===== config.mk =====
export PLATFORM = ihp-sg13g2
export DESIGN_NAME = sr_driver_flat
export DESIGN_NICKNAME = d
export VERILOG_FILES = /design/src/rtl/sr_pkg.sv /design/src/rtl/sr_driver_if.sv /design/src/rtl/sr_cmd_encode.sv /design/src/rtl/sr_driver.sv /design/src/flat_wrapper.sv
export SDC_FILE = /design/constraint.sdc
export NUM_CORES = 1
export LEC_CHECK = 0
export BUFFER_PORTS_ARGS = -buffer_cell sg13g2_buf_1
export CAP_MARGIN = 20
export CORE_MARGIN = 20
export CORE_UTILIZATION = 30
export DETAILED_ROUTE_END_ITERATION = 16
export GPL_ROUTABILITY_DRIVEN = 0
export PLACE_DENSITY = 0.53
export SLEW_MARGIN = 20
export SYNTH_ARGS = -nofsm -noshare
export SYNTH_HDL_FRONTEND = slang
export SYNTH_SLANG_ARGS = --single-unit

===== constraint.sdc =====
create_clock -name clk -period 2.2 [get_ports clk]
set_input_delay 0.11 -clock clk [delete_from_list [all_inputs] [get_ports clk]]
set_output_delay 0.11 -clock clk [all_outputs]
set_load 0.02 [all_outputs]

===== src/rtl/sr_pkg.sv =====
// Shared types and constants for the SR flop bank command driver.
package sr_pkg;

    // Driver sequencing states
    typedef enum logic [2:0] {
        INIT   = 3'd0,
        IDLE   = 3'd1,
        DRIVE  = 3'd2,
        SETTLE = 3'd3,
        CHECK  = 3'd4
    } sr_drv_state_t;

    // Per-bit command, packed in {s,r} order
    typedef struct packed {
        logic s;
        logic r;
    } sr_cmd_t;

    localparam sr_cmd_t SR_HOLD    = 2'b00;
    localparam sr_cmd_t SR_RST     = 2'b01;
    localparam sr_cmd_t SR_SET     = 2'b10;
    localparam sr_cmd_t SR_ILLEGAL = 2'b11;

endpackage


===== src/rtl/sr_driver_if.sv =====
// Handshake, command and readback signals between the driver and its environment.
interface sr_driver_if #(
    parameter int unsigned WIDTH = 4
) ();

    logic             in_valid;
    logic             in_ready;
    logic [WIDTH-1:0] in_data;
    logic [WIDTH-1:0] s;
    logic [WIDTH-1:0] r;
    logic [WIDTH-1:0] q_fb;
    logic             done;
    logic             err;
    logic [WIDTH-1:0] mismatch;

    // Environment side: offers words, returns the bank readback
    modport master (
        output in_valid,
        output in_data,
        output q_fb,
        input  in_ready,
        input  s,
        input  r,
        input  done,
        input  err,
        input  mismatch
    );

    // Driver side
    modport slave (
        input  in_valid,
        input  in_data,
        input  q_fb,
        output in_ready,
        output s,
        output r,
        output done,
        output err,
        output mismatch
    );

endinterface


===== src/rtl/sr_cmd_encode.sv =====
// Single-bit (target, shadow) to {s,r} encoder; can never emit s=r=1.
module sr_cmd_encode
    import sr_pkg::*;
(
    input  logic    target,
    input  logic    shadow,
    output sr_cmd_t cmd_c
);

    // Set when rising, reset when falling, hold otherwise
    always_comb begin
        cmd_c = SR_HOLD;
        if (target && !shadow) begin
            cmd_c = SR_SET;
        end else if (!target && shadow) begin
            cmd_c = SR_RST;
        end
    end

endmodule


===== src/rtl/sr_driver.sv =====
// Drives an SR flop bank toward accepted target words and verifies it by readback.
module sr_driver
    import sr_pkg::*;
#(
    parameter int unsigned WIDTH      = 4,
    parameter int unsigned PULSE_CYC  = 1,
    parameter int unsigned SETTLE_CYC = 1
) (
    input logic        clk,
    input logic        rst,
    sr_driver_if.slave bus
);

    localparam int unsigned CNT_MAX = (PULSE_CYC > SETTLE_CYC) ? PULSE_CYC : SETTLE_CYC;
    localparam int unsigned CNT_W   = $clog2(CNT_MAX + 1);

    sr_drv_state_t    state_q, state_d;
    logic [CNT_W-1:0] cnt_q, cnt_d;
    logic [WIDTH-1:0] shadow_q, shadow_d;
    logic [WIDTH-1:0] s_q, s_d;
    logic [WIDTH-1:0] r_q, r_d;
    logic             ready_q, ready_d;
    logic             done_q, done_d;
    logic             err_q, err_d;
    logic [WIDTH-1:0] mismatch_q, mismatch_d;

    sr_cmd_t          cmd_c [WIDTH];
    logic [WIDTH-1:0] set_c;
    logic [WIDTH-1:0] clr_c;
    logic             accept_c;

    // Per-bit command encoders against the believed bank value
    for (genvar i = 0; i < WIDTH; i++) begin : g_enc
        sr_cmd_encode u_enc (
            .target (bus.in_data[i]),
            .shadow (shadow_q[i]),
            .cmd_c  (cmd_c[i])
        );
        assign set_c[i] = cmd_c[i].s;
        assign clr_c[i] = cmd_c[i].r;
    end

    assign accept_c = bus.in_valid & ready_q;

    // State register and registered outputs
    always_ff @(posedge clk) begin
        if (rst) begin
            state_q    <= INIT;
            cnt_q      <= CNT_W'(PULSE_CYC);
            shadow_q   <= '0;
            s_q        <= '0;
            r_q        <= '1;
            ready_q    <= 1'b0;
            done_q     <= 1'b0;
            err_q      <= 1'b0;
            mismatch_q <= '0;
        end else begin
            state_q    <= state_d;
            cnt_q      <= cnt_d;
            shadow_q   <= shadow_d;
            s_q        <= s_d;
            r_q        <= r_d;
            ready_q    <= ready_d;
            done_q     <= done_d;
            err_q      <= err_d;
            mismatch_q <= mismatch_d;
        end
    end

    // Next-state and next-output logic; one counter times INIT, DRIVE and SETTLE
    always_comb begin
        state_d    = state_q;
        cnt_d      = cnt_q;
        shadow_d   = shadow_q;
        s_d        = s_q;
        r_d        = r_q;
        ready_d    = ready_q;
        done_d     = 1'b0;
        err_d      = 1'b0;
        mismatch_d = mismatch_q;

        case (state_q)
            INIT: begin
                if (cnt_q == '0) begin
                    r_d     = '0;
                    ready_d = 1'b1;
                    state_d = IDLE;
                end else begin
                    cnt_d = cnt_q - CNT_W'(1);
                end
            end
            IDLE: begin
                if (accept_c) begin
                    s_d        = set_c;
                    r_d        = clr_c;
                    shadow_d   = bus.in_data;
                    mismatch_d = '0;
                    ready_d    = 1'b0;
                    if ((set_c | clr_c) != '0) begin
                        cnt_d   = CNT_W'(PULSE_CYC - 1);
                        state_d = DRIVE;
                    end else begin
                        state_d = CHECK;
                    end
                end
            end
            DRIVE: begin
                if (cnt_q == '0) begin
                    s_d     = '0;
                    r_d     = '0;
                    cnt_d   = CNT_W'(SETTLE_CYC - 1);
                    state_d = SETTLE;
                end else begin
                    cnt_d = cnt_q - CNT_W'(1);
                end
            end
            SETTLE: begin
                if (cnt_q == '0) begin
                    state_d = CHECK;
                end else begin
                    cnt_d = cnt_q - CNT_W'(1);
                end
            end
            CHECK: begin
                mismatch_d = bus.q_fb ^ shadow_q;
                err_d      = |(bus.q_fb ^ shadow_q);
                done_d     = 1'b1;
                ready_d    = 1'b1;
                state_d    = IDLE;
            end
            default: begin
                s_d     = '0;
                r_d     = '1;
                ready_d = 1'b0;
                cnt_d   = CNT_W'(PULSE_CYC);
                state_d = INIT;
            end
        endcase
    end

    assign bus.in_ready = ready_q;
    assign bus.s        = s_q;
    assign bus.r        = r_q;
    assign bus.done     = done_q;
    assign bus.err      = err_q;
    assign bus.mismatch = mismatch_q;

    // The bank must never see set and reset together
    a_no_illegal: assert property (@(posedge clk) (s_q & r_q) == '0);

endmodule

===== src/flat_wrapper.sv =====
// flat-port wrapper written by rule: the top's interface ports become plain ports
module sr_driver_flat import sr_pkg::*;
#(
    parameter int unsigned WIDTH      = 4,
    parameter int unsigned PULSE_CYC  = 1,
    parameter int unsigned SETTLE_CYC = 1
)
  (clk, rst, bus_in_valid, bus_in_data, bus_q_fb, bus_in_ready, bus_s, bus_r, bus_done, bus_err, bus_mismatch);
  sr_driver_if #(.WIDTH(WIDTH)) bus_i ();
  input logic clk;
  input logic rst;
  input wire logic [$bits(bus_i.in_valid)-1:0] bus_in_valid;
  input wire logic [$bits(bus_i.in_data)-1:0] bus_in_data;
  input wire logic [$bits(bus_i.q_fb)-1:0] bus_q_fb;
  output wire logic [$bits(bus_i.in_ready)-1:0] bus_in_ready;
  output wire logic [$bits(bus_i.s)-1:0] bus_s;
  output wire logic [$bits(bus_i.r)-1:0] bus_r;
  output wire logic [$bits(bus_i.done)-1:0] bus_done;
  output wire logic [$bits(bus_i.err)-1:0] bus_err;
  output wire logic [$bits(bus_i.mismatch)-1:0] bus_mismatch;
  assign bus_i.in_valid = bus_in_valid;
  assign bus_i.in_data = bus_in_data;
  assign bus_i.q_fb = bus_q_fb;
  assign bus_in_ready = bus_i.in_ready;
  assign bus_s = bus_i.s;
  assign bus_r = bus_i.r;
  assign bus_done = bus_i.done;
  assign bus_err = bus_i.err;
  assign bus_mismatch = bus_i.mismatch;
  sr_driver #(.WIDTH(WIDTH), .PULSE_CYC(PULSE_CYC), .SETTLE_CYC(SETTLE_CYC)) u_core (.clk(clk), .rst(rst), .bus(bus_i));
endmodule

Yosys cells after proc, flatten, opt, wreduce, memory -nomap -nowiden:

Cells that the tools add are included.

* memories kept: 0
* logic and storage cells: 89
* flip-flop bits (word level): 23
* ROM bits: 0
* bits in latches: 0
* bits in writable memories: 0

* multipliers: 0
* bitwise gates (word level): 7
* eq/ne operators: 10
* magnitude comparators: 0
* reduce and logical (&&, ||, !) cells: 33
* shifts and indexed selects: 0
* add/subtract/negate cells: 1
* div/mod/pow operators: 0
* mux-type cells: 29

Operators with widths (count)
* $pmux 4 s3: 2
* $mux 4: 4
* $mux 3: 5
* $pmux 3 s5: 1
* $reduce_and 3->1: 4
* $mux 1: 10
* $logic_and 1x1->1: 8
* $logic_not 1->1: 8
* $mux 2: 4
* $ne 2x2->1 const B: 4
* $pmux 4 s2: 1
* $reduce_or 2->1: 4
* $eq 3x2->1 const B: 2
* $reduce_or 3->1: 2
* $ne 2x1->1 const B: 2
* $not 1->1: 4
* $or 4x4->4: 1
* $pmux 1 s4: 1
* $reduce_and 2->1: 2
* $reduce_and 4->1: 1
* $reduce_bool 4->1: 1
* $reduce_or 4->1: 1
* $xor 4x4->4: 1
* $eq 3x1->1 const B: 1
* 6 further kinds: 6

Longest topological paths before layout:

* depth after elaboration: 9
* gate-level depth with buffers: 6
* depth with buffers taken out: 4

Modules after synthesis:

From an unflattened synthesis, not the netlist that was laid out.

* cell total of the unflattened synthesis: 134
* area, all modules: 2226.2 um^2

By module, submodules not included
* sr_driver: cells an instance 126, area an instance 2153.6 um^2, instances 1
* sr_cmd_encode: cells an instance 2, area an instance 18.1 um^2, instances 4

Worst setup path after synthesis:

Ideal clock, no wire load.

* path kind: flip-flop to flip-flop
* start point: register u_core.ready_q (netlist: u_core.bus.in_ready)
* end point: register u_core.r_q[0] (netlist: u_core.bus.r[0])
* library setup time: 122 ps
* stages on the path, launching flop included: 5
* buffers on the path: 0
* arrival time: 778 ps
* path slack: 1300 ps
* path through: dfrbpq_1 -> nand2_1 -> o21ai_1 -> a21o_2 -> mux2_1

* word-level cells in the longest chain between the ends: 3

Ends and longest elaborated chain
* start, declared: line sr_driver.sv:22 `logic ready_q, ready_d;`
* start signal, assigned: line sr_driver.sv:63 `ready_q <= ready_d;`
* $and 1x1->1: line sr_driver.sv:43 `assign accept_c = bus.in_valid & ready_q;`
* $ne 2x1->1 (no source line)
* $reduce_and 3->1 (no source line)
* end signal, assigned: line sr_driver.sv:62 `r_q <= r_d;`
* end, declared: line sr_driver.sv:21 `logic [WIDTH-1:0] r_q, r_d;`

Every way passes these cells.
A chain may end at the register's enable or synchronous reset.

Worst setup path in the final report:

* start point: register u_core.state_q[0]
* end point: register u_core.s_q[0] (netlist: u_core.bus.s[0])

* word-level cells in the longest chain between the ends: 4

Ends and longest elaborated chain
* start, declared: line sr_driver.sv:17 `sr_drv_state_t state_q, state_d;`
* start signal, assigned: line sr_driver.sv:58 `state_q <= state_d;`
* $eq 3x3->1 (tied with other cells): line sr_driver.sv:82 `case (state_q)`
* $reduce_or 3->1 (no source line)
* $not 1->1 (no source line)
* $reduce_and 3->1 (no source line)
* end signal, assigned: line sr_driver.sv:51 `s_q <= '0;`
* end signal, assigned: line sr_driver.sv:61 `s_q <= s_d;`
* end, declared: line sr_driver.sv:20 `logic [WIDTH-1:0] s_q, s_d;`

Parallel ways exist; a longest one is shown, timed or not.

==> impl_summary.log <==
INFO  metric final_layout_size_suffix_gt1_share = 3.61%
INFO  metric drv_fanout = 0
INFO  metric final.period_utilization = 48.8%
INFO  metric cts_max_level = 2
INFO  metric antenna-diode-count = 0
INFO  metric min-delay-path-class = primary input to flip-flop
INFO  metric netlist-cell-type-count = 26
INFO  metric cts-root-to-sink-buffers = 2
INFO  metric clkTransAtPathRegs = 0.04 ns
INFO  metric relative_max_transition_margin = 88.2%
INFO  metric synth_largest_type_area_fraction = 48.8%
INFO  metric drc = 0
INFO  metric path_max_fanout = 8
INFO  metric highest-signal-layer = Metal4
INFO  metric setup_violations = 0
INFO  metric total_power = 0.875 mW
INFO  metric max-vdd-ir-drop = 2630 uV
INFO  metric power_switching = 0.160 mW
INFO  metric maximum_number_of_pins_on_one_net_before_global_route_repair = 9
INFO  metric critical_path_class = flip-flop to flip-flop
INFO  metric final_hold_viol_count = 0
INFO  metric sw_frac_of_total = 18.3%
INFO  metric internal_pwr_total = 0.715 mW
INFO  metric setup_tns = 0 ns
INFO  metric final.setup_skew = 0.00315 ns
INFO  metric io-pin-count = 26
INFO  metric post-route-min-period = 1.07 ns
INFO  metric initial_antenna_violation_count = 0
INFO  metric clock_sinks = 23
INFO  metric routed_wire_length_per_instance = 21.8 um
INFO  metric cts_root_buffer = buf_4
INFO  metric cp-start-kind = flip-flop
INFO  metric crit_arrival = 1.15 ns
INFO  metric clock_tree_from_tritoncts = done
INFO  metric core_area = 7260 um^2
INFO  metric grt_pass1_wl = 6.84 mm
INFO  metric grt_resource_usage_total = 3.85%
INFO  metric yosysSeqAreaShare = 48.8%
INFO  metric postRouteWirelength = 4.23 mm
INFO  metric seq_power_share = 68.2%
INFO  metric first_global_vias = 1,134
INFO  metric synthesis.area = 2310 um^2
INFO  metric detailroute.wirelength.metal4 = 85 um
INFO  metric postSynthAreaPerCell = 16.4 um^2
INFO  metric post_synth_main_area_contributors = dfrbpq_1 (49%), a21oi_1 (6.3%), mux2_1 (5.5%)
INFO  metric p_r_area_growth_vs_syn = 15.8%
INFO  metric nNetsFinal = 206
INFO  metric drt_iter0_drc = 36
INFO  metric via_count = 1,052
INFO  metric timing.final.ws_setup = 1.13 ns
INFO  metric critical_path.endpoint_type = flip-flop
INFO  metric worst_ep_required_time = 2.27 ns
INFO  metric globalRouteOverflowTotal = 0
INFO  metric synth_cells = 141
INFO  metric synthDominantAreaCellType = dfrbpq_1
INFO  metric cap_violations = 0
INFO  metric timing_worst_slew_pin_value = 0.296 ns
INFO  metric timing.fmax = 931 MHz
INFO  metric metal3RoutedLength = 1.90 mm
INFO  metric cts_setup_buffers = 0
INFO  metric hold_buffers = 0
INFO  metric core.rowCount = 22
INFO  metric metal2Wirelength = 2.25 mm
INFO  metric place_hpwl = 3.38 mm
INFO  metric dr.pass1.iters = 4
INFO  metric timing_max_transition_violations_final = 0
INFO  metric ys.warnings.count = 1
INFO  metric vias_per_instance = 5.42
INFO  metric power.share.combinational = 11.8%
INFO  metric route.antenna.remaining_nets = 0
INFO  metric well_tap_cell_count = 0
INFO  metric power.density = 327 nW/um^2
INFO  metric cts_made_buffers = 5
INFO  metric initial_utilization = 31.8%
INFO  metric run_status = completed
INFO  metric dp_slack = 1.06 ns
INFO  metric die_area = 16,300 um^2
INFO  metric clock_insertion_delay_at_the_later_pin_of_the_skew_report = 0.19 ns
INFO  metric synth_seq_cells = 23
INFO  metric die_y = 128 um
INFO  metric static-leakage-power = 291 nW
INFO  metric post_cts_resize_count = 0
INFO  metric final_core_util = 36.8%
INFO  metric grt_setup_unrepaired = no
INFO  metric pwr-share-clk = 19.9%
INFO  metric placement.io_buffers = 25
INFO  metric die_x = 128 um
flip-flops by register name, summed over array words and instances, names as in the netlist:
| register | cells |
|---|---|
| u_core.cnt_q | 1 |
| u_core.bus.mismatch | 4 |
| u_core.bus.done | 1 |
| u_core.bus.r | 4 |
| u_core.bus.s | 4 |
| u_core.bus.err | 1 |
| u_core.shadow_q | 4 |
| u_core.bus.in_ready | 1 |
| u_core.state_q | 3 |
metal layers:
metal   vias up  global-route usage, %
Metal5        -                      0
Metal4        0                      0
Metal3       11                   5.84
Metal2      462                   10.1
Metal1      579                      -
layout make-up:
class,count,area (um^2)
clock buffers,5,72.6
clock inverters,1,5.44
fillers,485,4590
inverters,9,49.0
multi-input cells,102,1030
flip-flops and latches,23,1130
tie cells,23,167
repair buffers,31,225
synth_stat cells (all sizes together):
master  number
tiehi        1
nand2       16
a21o         3
inv          9
nand4        2
nand3b       1
xor2         8
mux2         7
a221oi       1
nor2         9
nor4         5
and2         2
a21oi       16
o21ai       10
or2          5
or3          1
nand3        4
nand2b       3
nor3         2
buf          6
a22oi        1
nor2b        6
dfrbpq      23
logic make-up (layout without fill, tap and decap cells):
logic type                after synthesis  count (layout)  synth area share, %
DFF                                    23              23                 48.8
other                                   1              23                0.314
buffers and inverters                  15              46                 6.36
xor gates and xnor gates                8               8                 5.03
and+or+nand+nor                        56              56                 20.9
AOI/OAI and AO/OA                      31              31                 13.1
muxes                                   7               7                 5.50
placed cells by master, fill, tap and decap left out:
cell type	count
a21o_1	1
a21o_2	2
a21oi_1	16
a221oi_1	1
a22oi_1	1
and2_1	2
buf_1	31
buf_4	5
dfrbpq_1	23
inv_1	10
mux2_1	7
nand2_1	16
nand2b_1	3
nand3_1	4
nand3b_1	1
nand4_1	2
nor2_1	9
nor2b_1	6
nor3_1	2
nor4_1	5
o21ai_1	10
or2_1	5
or3_1	1
tiehi	23
xor2_1	8
final timing paths:
| check | start | to | slack [ns] | cells past startpoint |
|---|---|---|---|---|
| worst max-delay path | u_core.state_q[0] | u_core.bus.s[0] | 1.13 | 5 |
| worst min-delay path | rst | u_core.bus.in_ready | 0.11 | 2 |
| worst min register to register | u_core.bus.s[2] | u_core.bus.s[2] | 0.30 | 2 |
| worst max register to register | u_core.state_q[0] | u_core.bus.s[0] | 1.13 | 5 |
critical path, cell delays in order, from the launching register on:
cell and delay, ns:
dfrbpq_1 0.19, buf_1 0.14, nand2b_1 0.13, or2_1 0.17
nor4_1 0.18, mux2_1 0.14
through the flow:
| stage | cell area (um^2) | std cells | hold slack [ns] |
|---|---|---|---|
| finish | 2670 | 194 | 0.112 |
| global route | 2670 | 194 | 0.125 |
| CTS | 2670 | 194 | 0.112 |
| detailed placement | 2600 | 188 | 0.291 |
| global placement | 2600 | 188 | 0.295 |
| floorplan | 2470 | 163 | 0.216 |
power by group through the flow:
stage | clock network (mW) | logic (mW) | registers (mW)
6_report | 0.175 | 0.104 | 0.597
5_1_grt | 0.200 | 0.115 | 0.598
4_1_cts | 0.185 | 0.104 | 0.597
3_5_place_dp | 0 | 0.103 | 0.605
3_3_place_gp | 0 | 0.103 | 0.604
2_1_floorplan | 0 | 0.0726 | 0.611
Note: power is estimated with default switching activity, not from simulation.
